### config.mk
export PLATFORM = asap7
export DESIGN_NAME = freq_classifier
export DESIGN_NICKNAME = d
export VERILOG_FILES = /design/src/rtl/freq_classifier.sv
export SDC_FILE = /design/constraint.sdc
export NUM_CORES = 1
export LEC_CHECK = 0
export BUFFER_PORTS_ARGS = -buffer_cell BUFx2_ASAP7_75t_R
export CAP_MARGIN = 0
export CORE_ASPECT_RATIO = 0.5
export CORE_UTILIZATION = 60
export CORNER = BC
export CTS_CLUSTER_SIZE = 30
export DETAILED_ROUTE_END_ITERATION = 16
export GPL_TIMING_DRIVEN = 0
export PLACE_DENSITY = 0.85
export SLEW_MARGIN = 20
export SYNTH_ARGS = -nofsm -noshare
export SYNTH_HDL_FRONTEND = slang
export SYNTH_SLANG_ARGS = --single-unit
export TNS_END_PERCENT = 100
### constraint.sdc
# times in ps, capacitances in fF
create_clock -name clk -period 708 [get_ports clk]
set_clock_uncertainty 15 [all_clocks]
set_input_delay 212.4 -clock clk [delete_from_list [all_inputs] [get_ports clk]]
set_output_delay 212.4 -clock clk [all_outputs]
set_load 5 [all_outputs]
### src/rtl/freq_classifier.sv
// -----------------------------------------------------------------------------
// freq_classifier
//
// Purpose:
//    Classifies a once-per-window frequency measurement (Hz) into one of three
//    inclusive bands and locks onto a band only after CONFIRM consecutive
//    matching windows. The lock is released only after RELEASE consecutive
//    non-matching windows. A window ends on every level change of OneSecond.
//
// Pipeline, relative to the edge e1 at which a OneSecond toggle is detected:
//    e1 : toggle seen (OneSecond != prev_sec), stage 1 armed
//    e2 : stage 2 armed
//    e3 : Hz captured into last_hz, sample_strobe asserted
//    e4 : FSM evaluates the class of last_hz; band/locked/band_change update
//
// Ports:
//    clk           in   system clock, all logic on posedge
//    reset         in   synchronous active-high reset
//    OneSecond     in   window marker, each level change closes a window
//    Hz     [9:0]  in   measured cycles-per-second from the upstream counter
//    band   [1:0]  out  locked band (0 none, 1..3)
//    locked        out  high while band != 0
//    band_change   out  one-cycle pulse when band changes value
//    last_hz [9:0] out  Hz value captured for the most recent window
//    sample_strobe out  one-cycle pulse when last_hz is updated
// -----------------------------------------------------------------------------
module freq_classifier #(
   parameter int B1_LO   = 90,
   parameter int B1_HI   = 110,
   parameter int B2_LO   = 190,
   parameter int B2_HI   = 210,
   parameter int B3_LO   = 490,
   parameter int B3_HI   = 510,
   parameter int CONFIRM = 3,
   parameter int RELEASE = 2
) (
   input  logic       clk,
   input  logic       reset,
   input  logic       OneSecond,
   input  logic [9:0] Hz,
   output logic [1:0] band,
   output logic       locked,
   output logic       band_change,
   output logic [9:0] last_hz,
   output logic       sample_strobe
);

   localparam logic [9:0] B1_LO_C   = 10'(B1_LO);
   localparam logic [9:0] B1_HI_C   = 10'(B1_HI);
   localparam logic [9:0] B2_LO_C   = 10'(B2_LO);
   localparam logic [9:0] B2_HI_C   = 10'(B2_HI);
   localparam logic [9:0] B3_LO_C   = 10'(B3_LO);
   localparam logic [9:0] B3_HI_C   = 10'(B3_HI);
   localparam logic [9:0] HZ_SAT    = 10'd1023;
   localparam logic [2:0] CONFIRM_C = 3'(CONFIRM);
   localparam logic [2:0] RELEASE_C = 3'(RELEASE);

   typedef enum logic [1:0] {
      IDLE = 2'd0,
      CAND = 2'd1,
      LOCK = 2'd2,
      LOSE = 2'd3
   } state_t;

   // ---------------------------------------------------------------------------
   // Window detection and sample pipeline
   // ---------------------------------------------------------------------------
   logic       prev_sec_q;
   logic       stage1_q;
   logic       stage2_q;
   logic       pend_q;
   logic       strobe_q;
   logic [9:0] last_hz_q;

   logic toggle;
   logic busy;
   logic start;

   assign toggle = (OneSecond != prev_sec_q);
   // Only the two pre-capture stages can collide with a new window; the
   // capture/evaluate cycles never overlap the next capture.
   assign busy   = stage1_q | stage2_q;
   assign start  = (toggle | pend_q) & ~busy;

   always_ff @(posedge clk) begin
      if (reset) begin
         // Track the input during reset so release never looks like a toggle.
         prev_sec_q <= OneSecond;
         stage1_q   <= 1'b0;
         stage2_q   <= 1'b0;
         pend_q     <= 1'b0;
         strobe_q   <= 1'b0;
         last_hz_q  <= '0;
      end else begin
         prev_sec_q <= OneSecond;
         stage1_q   <= start;
         stage2_q   <= stage1_q;
         strobe_q   <= stage2_q;
         // One window of queueing: a toggle arriving while busy is held
         // until the in-flight window has left the pre-capture stages.
         if (busy && toggle) begin
            pend_q <= 1'b1;
         end else if (start) begin
            pend_q <= 1'b0;
         end
         if (stage2_q) begin
            last_hz_q <= Hz;
         end
      end
   end

   // ---------------------------------------------------------------------------
   // Classification of the captured value
   // ---------------------------------------------------------------------------
   function automatic logic [1:0] classify(input logic [9:0] hz);
      logic [1:0] c;
      c = 2'd0;
      // A saturated upstream count is never trusted, whatever the bounds.
      if (hz == HZ_SAT) begin
         c = 2'd0;
      end else if (hz >= B1_LO_C && hz <= B1_HI_C) begin
         c = 2'd1;
      end else if (hz >= B2_LO_C && hz <= B2_HI_C) begin
         c = 2'd2;
      end else if (hz >= B3_LO_C && hz <= B3_HI_C) begin
         c = 2'd3;
      end
      return c;
   endfunction

   function automatic logic [2:0] sat_inc(input logic [2:0] v);
      return (v == 3'd7) ? 3'd7 : v + 3'd1;
   endfunction

   // ---------------------------------------------------------------------------
   // Lock FSM, evaluated in the cycle after each capture
   // ---------------------------------------------------------------------------
   state_t     state_q;
   logic [1:0] cand_q;
   logic [1:0] band_q;
   logic [2:0] cnt_q;
   logic [2:0] miss_q;
   logic       band_change_q;

   logic [1:0] cls;
   logic [2:0] cnt_inc;
   logic [2:0] miss_next;

   // NOTE: every combinationally assigned signal gets a value on every path
   // (here by continuous assignment) so no latch can be inferred.
   assign cls       = classify(last_hz_q);
   assign cnt_inc   = sat_inc(cnt_q);
   // Entering LOSE from LOCK always starts the miss count at one.
   assign miss_next = (state_q == LOCK) ? 3'd1 : sat_inc(miss_q);

   // NOTE: sequential state uses non-blocking assignments only, so every
   // register in this block sees the pre-edge value of every other one.
   always_ff @(posedge clk) begin
      if (reset) begin
         state_q       <= IDLE;
         cand_q        <= 2'd0;
         band_q        <= 2'd0;
         cnt_q         <= 3'd0;
         miss_q        <= 3'd0;
         band_change_q <= 1'b0;
      end else begin
         band_change_q <= 1'b0;
         if (strobe_q) begin
            case (state_q)
               IDLE: begin
                  if (cls != 2'd0) begin
                     cand_q <= cls;
                     cnt_q  <= 3'd1;
                     if (CONFIRM_C == 3'd1) begin
                        state_q       <= LOCK;
                        band_q        <= cls;
                        band_change_q <= 1'b1;
                     end else begin
                        state_q <= CAND;
                     end
                  end
               end

               CAND: begin
                  if (cls == 2'd0) begin
                     state_q <= IDLE;
                     cnt_q   <= 3'd0;
                  end else if (cls == cand_q) begin
                     cnt_q <= cnt_inc;
                     if (cnt_inc >= CONFIRM_C) begin
                        state_q       <= LOCK;
                        band_q        <= cand_q;
                        band_change_q <= (cand_q != band_q);
                     end
                  end else begin
                     cand_q <= cls;
                     cnt_q  <= 3'd1;
                  end
               end

               LOCK, LOSE: begin
                  if (cls == band_q) begin
                     state_q <= LOCK;
                     miss_q  <= 3'd0;
                  end else if (miss_next >= RELEASE_C) begin
                     // Lock dropped; the current window may already seed a
                     // new candidate.
                     band_q        <= 2'd0;
                     band_change_q <= 1'b1;
                     miss_q        <= 3'd0;
                     if (cls == 2'd0) begin
                        state_q <= IDLE;
                        cnt_q   <= 3'd0;
                     end else begin
                        state_q <= CAND;
                        cand_q  <= cls;
                        cnt_q   <= 3'd1;
                     end
                  end else begin
                     state_q <= LOSE;
                     miss_q  <= miss_next;
                  end
               end

               default: state_q <= IDLE;
            endcase
         end
      end
   end

   assign band          = band_q;
   assign locked        = (band_q != 2'd0);
   assign band_change   = band_change_q;
   assign last_hz       = last_hz_q;
   assign sample_strobe = strobe_q;

endmodule

==> results of run 1 <==
==> power groups by stage <==
stage,logic (mW),clock network [mW],registers (mW)
floorplan,0.0153,0,0.0625
global placement,0.0195,0,0.0627
detailed placement,0.0198,0,0.0627
CTS,0.0198,0.0249,0.0606
global route,0.0206,0.0267,0.0608
finish,0.0197,0.0249,0.0606
==> critical path, stage by stage (launching register included) <==
cell and delay [ps]:
DFFHQNx1 58, INVx1 17, BUFx2 23
==> stage by stage <==
step,utilization,instance area (sq um)
floorplan,-,23.2
global placement,0.735,26.0
detailed placement,0.735,26.0
CTS,0.743,26.3
global route,0.743,26.3
finish,0.743,26.3
==> registers in the layout, indices dropped and copies added, names as in the netlist, 2 cells and up <==
register,cells
state_q,2
last_hz,10
cnt_q,3
band,2
cand_q,2
==> cell type report <==
type                    count  area [sq um]
multi-input cells         120          13.2
fillers                   197          9.10
flip-flops and latches     26          7.58
repair buffers             27          1.97
plain buffers              13          1.28
inverters                  25          1.14
well taps                  30         0.875
clock buffers               3         0.219
clock inverters             1        0.0729
==> cell usage in the layout, fill, tap and decap left out, types with 5 or more instances in the layout <==
| cell | instances |
|---|---|
| OR3x1 | 6 |
| AOI21x1 | 7 |
| INVx1 | 23 |
| NAND2x1 | 17 |
| OA211x2 | 20 |
| NOR2x1 | 13 |
| DFFHQNx1 | 26 |
| OR2x2 | 6 |
| AO21x1 | 8 |
| OR4x1 | 5 |
| BUFx2 | 36 |
==> metal layers <==
layer  share of wire  routed length [um]  vias up
M1                 -                   -      697
M2              0.40                 155      890
M3              0.48                 188       81
M4             0.094                  37       19
M5             0.031                  12        0
M6                 0                   0        0
M7                 0                   0        -
==> cell families (layout without fill, tap and decap cells) <==
kind of cell    Yosys count  count (layout)
buf+inv                  38              69
compound gates           56              56
simple gates             59              59
flops                    26              26
xor+xnor                  5               5
==> path summary, 6_finish.rpt <==
path	end	slack, ps	cells after the start
worst min register to register	pend_q	27	1
worst max register to register	cnt_q[0]	413	9
worst max-delay path	band[1]	343	2
worst min-delay path	pend_q	27	1
==> run metrics, run 1 <==
Comb pwr share 0.187; fraction of layout cells with a size suffix above 1 0.423; gpl congestion 0.524; post-synthesis compound-gate area fraction 0.297; max frequency 2.74 GHz; status finished clean; placed cell count 241; critical path class register to output port; initial DRC count 38; global route hottest layer M2; row count 15; distinct cell type count after synthesis 34; Critical Path AT 138 ps; Ant. Diodes 0; Slew headroom 0.855; fin cells 245; Post-Place Worst Slack 385 ps; Worst Path Max Fanout 6; synthesis-to-finish area growth 13.5%; vias in the first global route 1570; Setup Viol. Count Final 0; HP Start stage1_q; Die ar. 69.0 sq um; clock sink count 26; IO buf count 27; Worst Tran Pin Value 46.3 ps; post-cts resize count 0; Post-DRT Antenna Nets 0; M3 usage 0.143; Async SR Flop Fraction 0; gr usage total 0.0749; adder and majority gate portion of the synthesized area 0; count leader, synth DFFHQNx1; Synth Flop Type DFFHQNx1; Synth Instances 184; RSZ-0062 raised after global routing false; crit start category register; hpwl dp 311 um; Clk Latency, worst-skew pair 40 ps; crit path from band[1]; clock power share 0.237; clock root buffer master BUFx2; total wire length 392 um; final slew viol count 0; Avg WL per Cell 1.60 um; Post-CTS Hold Buffers 0; CTS tree done; Seq pwr share 0.576; post-synthesis xor/xnor area fraction 0.0346; syn_area_per_cell 0.126 sq um; total chip power 105 uW; Via density 6.89; Ys Warns 1; IO Count 28; post-route minimum period 365 ps; Hold Path Class register to register; post-route setup slack 343 ps; Seq/Total Area, Yosys 0.327; CP Data Required Time 481 ps; largest family of logic cells by synthesized area compound AO/OA/AOI/OAI gates; fin crit share 0.516; synthesized area 23.2 sq um; GR Overflow Total 0; peak supply drop 1100 uV; Sw Ratio 0.296; initial core utilization 0.655; TNS Setup 0 ps; synth cell count leaders 26 x DFFHQNx1, 23 x INVx1, 20 x OA211x2, 17 x NAND2x1, 13 x NOR2x1; top-area cell type share of the netlist area 0.327; largest net degree at the start of global routing 16; routed vias 1687; global routing M2 resource utilization 0.168; GR Util M4 0.0386; DR DRC count 0; post-synthesis net count 197; setup bufs post-CTS 0; die width 10.8 um; total of max-cap violations 0; H-tree depth 1; Yosys reg bits 26; synth top area cells DFFHQNx1 33%, OA211x2 10%, NAND2x1 6.4%, NOR2x1 4.9%, INVx1 4.3%; Reg-to-Reg Start last_hz[2]; Setup crit end kind output port; CTS Buffer Depth 2; first-pass GRT wire length 672 um; CTS buffer count 3; TritonRoute pass-1 iters 2; DIE HEIGHT 6.40 um; Power Density 3990 nW/um^2; nets 229; Cell Int Power 74.0 uW; Core ar. 35.4 sq um; final hold vios 0; post-synthesis simple-gate area fraction 0.237; CTS clock-pin slew for the worst setup and hold paths 36 ps; P_leak 17.3 nW; total net switching power 31.1 uW; Yosys top cell by area DFFHQNx1; Fin Hold WS 27.5 ps
Power figures use the tool's default switching activity.
==> run 2, diff against run 1 <==
--- a/config.mk
+++ b/config.mk
@@ -8,12 +8,12 @@
 export BUFFER_PORTS_ARGS = -buffer_cell BUFx2_ASAP7_75t_R
 export CAP_MARGIN = 0
 export CORE_ASPECT_RATIO = 0.5
-export CORE_UTILIZATION = 60
+export CORE_UTILIZATION = 51
 export CORNER = BC
 export CTS_CLUSTER_SIZE = 30
 export DETAILED_ROUTE_END_ITERATION = 16
 export GPL_TIMING_DRIVEN = 0
-export PLACE_DENSITY = 0.85
+export PLACE_DENSITY = 0.77
 export SLEW_MARGIN = 20
 export SYNTH_ARGS = -nofsm -noshare
 export SYNTH_HDL_FRONTEND = slang
==> constraint.sdc (replaced) <==
# times in ps, capacitances in fF
create_clock -name clk -period 305 [get_ports clk]
set_clock_uncertainty 15 [all_clocks]
set_input_delay 91.5 -clock clk [delete_from_list [all_inputs] [get_ports clk]]
set_output_delay 91.5 -clock clk [all_outputs]
set_load 5 [all_outputs]
==> run 2 against run 1 <==
Wire length increased by 3.3%. Sequential share of layout area shrank 0.17 points. Combinational power up 130%.
==> run metrics, run 2 (synthesized netlist as in run 1, its figures left out) <==
DIE HEIGHT 6.77 um (+5.8%); CTS tree done; max reg flops 10 (unchanged); CTS clock-pin slew for the worst setup and hold paths 33 ps (-3 ps); FF-to-FF setup slack 10 ps (-403 ps); commonest non-fill, non-tap cell in the layout BUFx2; Slowest-stage cell, CP DFFHQNx1; Die ar. 78.1 sq um (+13%); Post-CTS Hold Buffers 0 (unchanged); Placement Cell Area 26.2 sq um (+0.45%); Core ar. 43.6 sq um (+23%); hpwl dp 325 um (+4.5%); Critical Path AT 307 ps (+169 ps); nets 229 (unchanged); fin crit share 0.969; clock sink count 26 (unchanged); total wire length 405 um (+3.3%); die width 11.5 um (+6.9%); P_leak 17.3 nW (+0.22%); commonest non-fill, non-tap cells in the layout 36 x BUFx2, 26 x DFFHQNx1, 23 x INVx1, 20 x OA211x2, 17 x NAND2x1; critical path class register to register; CP bufs+invs 2 (unchanged); CP delay by family, top compound AO/OA/AOI/OAI gates; fraction of layout cells with a size suffix above 1 0.423 (unchanged); Hold Path Sink pend_q; Worst Path Max Fanout 8 (+2); Setup Viol. Count Final 0 (unchanged); HP Start stage1_q; reg2reg end cnt_q[2]; largest net degree at the start of global routing 15 (-1); TNS Setup 0 ps (unchanged); gpl congestion 0.514 (-1.9%); IO Count 28 (unchanged); Setup crit end kind register; clock root buffer master BUFx2; peak supply drop 2950 uV (+170%); gr usage total 0.0673 (-0.00760); total of max-cap violations 0 (unchanged); R2R depth 10 (+1); max frequency 3.38 GHz; Slew headroom 0.850 (-0.00526); status finished clean; final slew viol count 0 (unchanged); Via density 6.77 (-1.7%); first-pass GRT wire length 676 um (+0.60%); final instance area 26.5 sq um (+0.61%); Clk Latency, worst-skew pair 38 ps (-2 ps); fill count 249 (+26%); vias in the first global route 1625 (+3.5%); Post-DRT Antenna Nets 0 (unchanged); Power Density 9360 nW/um^2 (+130%); initial DRC count 50 (+32%); H-tree depth 1 (unchanged); routed vias 1686 (-0.059%); GR Overflow Total 0 (unchanged); Worst Tran Pin Value 47.9 ps (+1.68 ps); Hold Path Class register to register; CP Data Required Time 316 ps (-164 ps); final hold vios 0 (unchanged); worst hold stages 1 (unchanged); DR DRC count 0 (unchanged); Reg-to-Reg Start last_hz[4]; IO buf count 27 (unchanged); Ant. Diodes 0 (unchanged); synthesis-to-finish area growth 14.2%; cells along the critical path BUFx6f -> OR4x1 -> OR3x1 -> AO221x1 -> OA211x2 -> BUFx6f -> AO21x2 -> AO21x2 -> OR3x1 -> AOI221x1; row count 17 (+2); CTS Buffer Depth 2 (unchanged); Avg WL per Cell 1.63 um (+1.7%); initial core utilization 0.532 (-0.123); TritonRoute pass-1 iters 3 (+1); crit start category register; setup bufs post-CTS 0 (unchanged); CTS buffer count 3 (unchanged); max incr delay on CP 42 ps (-16 ps); post-route minimum period 295 ps; post-cts resize count 0 (unchanged); RSZ-0062 raised after global routing false
==> run 2: final cells by class <==
cell class,count,area [sq um],share of cell area
Inverter,25,1.14,0.0429
Buffer,13,1.28,0.0484
Sequential cell,26,7.58,0.286
Multi-Input combinational cell,120,13.2,0.498
Clock buffer,4,0.335,0.0127
Tap cell,34,0.991,0.0374
Timing Repair Buffer,27,1.97,0.0743
==> run 2: how the worst max path moves through the flow <==
stage	slack [ps]	end	depth (start not counted)	start
after global routing	3	cnt_q[2]	10	last_hz[4]
final	10	cnt_q[2]	10	last_hz[4]
after detailed placement	10	cnt_q[0]	10	last_hz[4]
after CTS	13	cnt_q[2]	9	last_hz[1]
after global placement	13	cnt_q[0]	10	last_hz[4]
after floorplan	22	cnt_q[0]	10	last_hz[4]
==> run 2: metal layers <==
layer | part of all wire | wire length [um] | track usage | vias to the layer above
M3 | 0.49 | 200 | 0.148 | 67
M2 | 0.40 | 162 | 0.132 | 904
M6 | 0 | 0 | 0 | 0
M4 | 0.074 | 30 | 0.0300 | 18
M7 | 0 | 0 | 0 | -
M5 | 0.027 | 11 | 0.0158 | 0
M1 | - | - | - | 697
==> run 2: per-stage QoR <==
step / std cells / setup slack [ps] / total power [mW] / util / hold slack [ps]
6_report: 249 / 9.56 / 0.248 / 0.607 / 25.3
5_1_grt: 249 / 3.45 / 0.254 / 0.607 / 26.5
4_1_cts: 249 / 12.7 / 0.249 / 0.607 / 25.5
3_5_place_dp: 245 / 9.75 / 0.192 / 0.600 / 24.3
3_3_place_gp: 245 / 12.9 / 0.191 / 0.600 / 23.5
2_1_floorplan: 184 / 21.5 / 0.181 / - / 22.8
==> run 2: worst register-to-register path: stages (launching register included) <==
cell,delay (ps)
DFFHQNx1,42
BUFx6f,18
OR4x1,33
OR3x1,25
AO221x1,25
OA211x2,29
BUFx6f,17
AO21x2,22
AO21x2,24
OR3x1,23
AOI221x1,11
==> run 2: report_power, final <==
part / internal (mW) / leakage [nW] / switching [mW]
sequential: 0.135 / 4.25 / 0.00538
combinational: 0.0210 / 12.9 / 0.0249
clock: 0.0214 / 0.217 / 0.0402
==> run 3, diff against run 2 <==
--- a/config.mk
+++ b/config.mk
@@ -8,12 +8,11 @@
 export BUFFER_PORTS_ARGS = -buffer_cell BUFx2_ASAP7_75t_R
 export CAP_MARGIN = 0
 export CORE_ASPECT_RATIO = 0.5
-export CORE_UTILIZATION = 51
+export CORE_UTILIZATION = 40
 export CORNER = BC
 export CTS_CLUSTER_SIZE = 30
 export DETAILED_ROUTE_END_ITERATION = 16
 export GPL_TIMING_DRIVEN = 0
-export PLACE_DENSITY = 0.77
 export SLEW_MARGIN = 20
 export SYNTH_ARGS = -nofsm -noshare
 export SYNTH_HDL_FRONTEND = slang
==> run 3 against run 2 <==
Sequential share of layout area down 0.17 points. Combinational power about the same. Largest power group unchanged. Global-route usage down 0.83 points. Wire length up 5.7%. Power up 2.4%. Clock power up 10%.
==> run metrics, run 3 (synthesized netlist as in run 1, its figures left out) <==
status finished clean; max incr delay on CP 55 ps (+13 ps); final core utilization 0.486 (-0.121); synthesis-to-finish area growth 14.9%; IO Count 28 (unchanged); final hold vios 0 (unchanged); initial DRC count 36 (-28%); crit start category register; Setup Viol. Count Final 0 (unchanged); row count 19 (+2); Critical Path AT 309 ps (+2 ps); hpwl dp 334 um (+2.8%); fraction of layout cells with a size suffix above 1 0.423 (unchanged); Via density 6.49 (-4.1%); CTS clock-pin slew for the worst setup and hold paths 24 ps (-9 ps); die width 12.8 um (+11%); clock root buffer master BUFx4; clock sink count 26 (unchanged); commonest non-fill, non-tap cell in the layout BUFx2; fill count 290 (+16%); final slew viol count 0 (unchanged); TritonRoute pass-1 iters 4 (+1); routed vias 1642 (-2.6%); Ant. Diodes 0 (unchanged); fin cells 253 (+1.6%); Post-DRT Antenna Nets 0 (unchanged); nets 229 (unchanged); total wire length 428 um (+5.7%); CTS tree done; Post-Place Worst Slack 9.70 ps (-0.0492 ps); TNS Setup 0 ps (unchanged); Clk Latency, worst-skew pair 43 ps (+5 ps); crit path from last_hz[1]; total chip power 254 uW (+2.4%); Setup crit end kind register; first-pass GRT wire length 719 um (+6.4%); placed cell count 249 (+1.6%); Core ar. 54.9 sq um (+26%); DIE HEIGHT 7.39 um (+9.1%); Placement Cell Area 26.3 sq um (+0.45%); Worst Tran Pin Value 47.9 ps (-0.0629 ps); initial core utilization 0.423 (-0.109); post-cts resize count 0 (unchanged); max frequency 3.41 GHz (+0.61%); CTS Buffer Depth 2 (unchanged); Slew headroom 0.850 (about the same); gpl congestion 0.521 (+1.2%); gr usage total 0.0590 (-0.00832); vias in the first global route 1579 (-2.8%); CTS buffer count 3 (unchanged); M4 Routed Length 30 um (unchanged); post-route minimum period 294 ps (-1.79 ps); largest net degree at the start of global routing 16 (+1); Post-CTS Hold Buffers 0 (unchanged); peak supply drop 3630 uV (+23%); Slowest-stage cell, CP DFFHQNx1; HP Start stage1_q; Hold Path Class register to register; critical path class register to register; Power Density 9530 nW/um^2 (+1.8%); GR Overflow Total 0 (unchanged); H-tree depth 1 (unchanged); final instance area 26.7 sq um (+0.61%); cells along the critical path OR4x1 -> OR3x1 -> AO221x1 -> OA211x2 -> BUFx6f -> AO21x2 -> AO21x2 -> OR3x1 -> AOI221x1; commonest non-fill, non-tap cells in the layout 33 x BUFx2, 26 x DFFHQNx1, 23 x INVx1, 20 x OA211x2, 17 x NAND2x1; Reg-to-Reg Start last_hz[1]; RSZ-0062 raised after global routing false; DR DRC count 0 (unchanged); Worst Path Max Fanout 8 (unchanged); post-route setup slack 11.3 ps (+1.79 ps); M2 WL 192 um (+19%); max reg flops 10 (unchanged); fin crit share 0.963 (-0.00587); IO buf count 27 (unchanged); CP Data Required Time 320 ps (+3 ps); M3 wire len 192 um (-4.0%); setup bufs post-CTS 0 (unchanged); P_leak 17.4 nW (+0.35%); Die ar. 94.3 sq um (+21%); Fin Hold WS 24.9 ps (-0.445 ps); Avg WL per Cell 1.69 um (+4.0%); total of max-cap violations 0 (unchanged)
==> run 3: changes by cell type in the layout (fill, tap and decap cells not counted), sizes merged <==
cell  change
BUF       -1
INV       +1
==> run 3: per-layer routing <==
layer  global-route usage  vias up  part of all wire
M2                  0.133      871              0.45
M6                      0        0                 0
M4                 0.0268       14             0.070
M7                      0        -                 0
M1                      -      697                 -
M5                 0.0115        0             0.030
M3                  0.115       60              0.45
==> run 3: critical path: cells and delay by family (launching register included) <==
family	cells	cell delay (ps)
buffers and inverters	1	16
DFF	1	55
and+or+nand+nor	3	83
AOI/OAI and AO/OA	5	109
==> run 3: final timing paths <==
check                   to  slack [ps]  depth (start not counted)
hold / removal      pend_q          25                          1
hold reg to reg     pend_q          25                          1
setup reg to reg  cnt_q[2]          11                          9
setup / recovery  cnt_q[2]          11                          9
==> run 3: report_power, final <==
group / leakage, nW / switching (mW) / internal, mW
clock network: 0.277 / 0.0422 / 0.0257
logic: 12.9 / 0.0248 / 0.0210
registers: 4.25 / 0.00534 / 0.135
total: 17.4 / 0.0724 / 0.182
==> run 3: cell type report <==
| class | instances | area [sq um] | share of cell area |
|---|---|---|---|
| buffer | 13 | 1.28 | 0.0481 |
| clock buffer | 3 | 0.306 | 0.0115 |
| clock inverter | 1 | 0.0729 | 0.00274 |
| inverter | 25 | 1.14 | 0.0427 |
| multi-input combinational | 120 | 13.2 | 0.495 |
| sequential | 26 | 7.58 | 0.284 |
| tap | 38 | 1.11 | 0.0416 |
| timing repair buffer | 27 | 1.97 | 0.0739 |
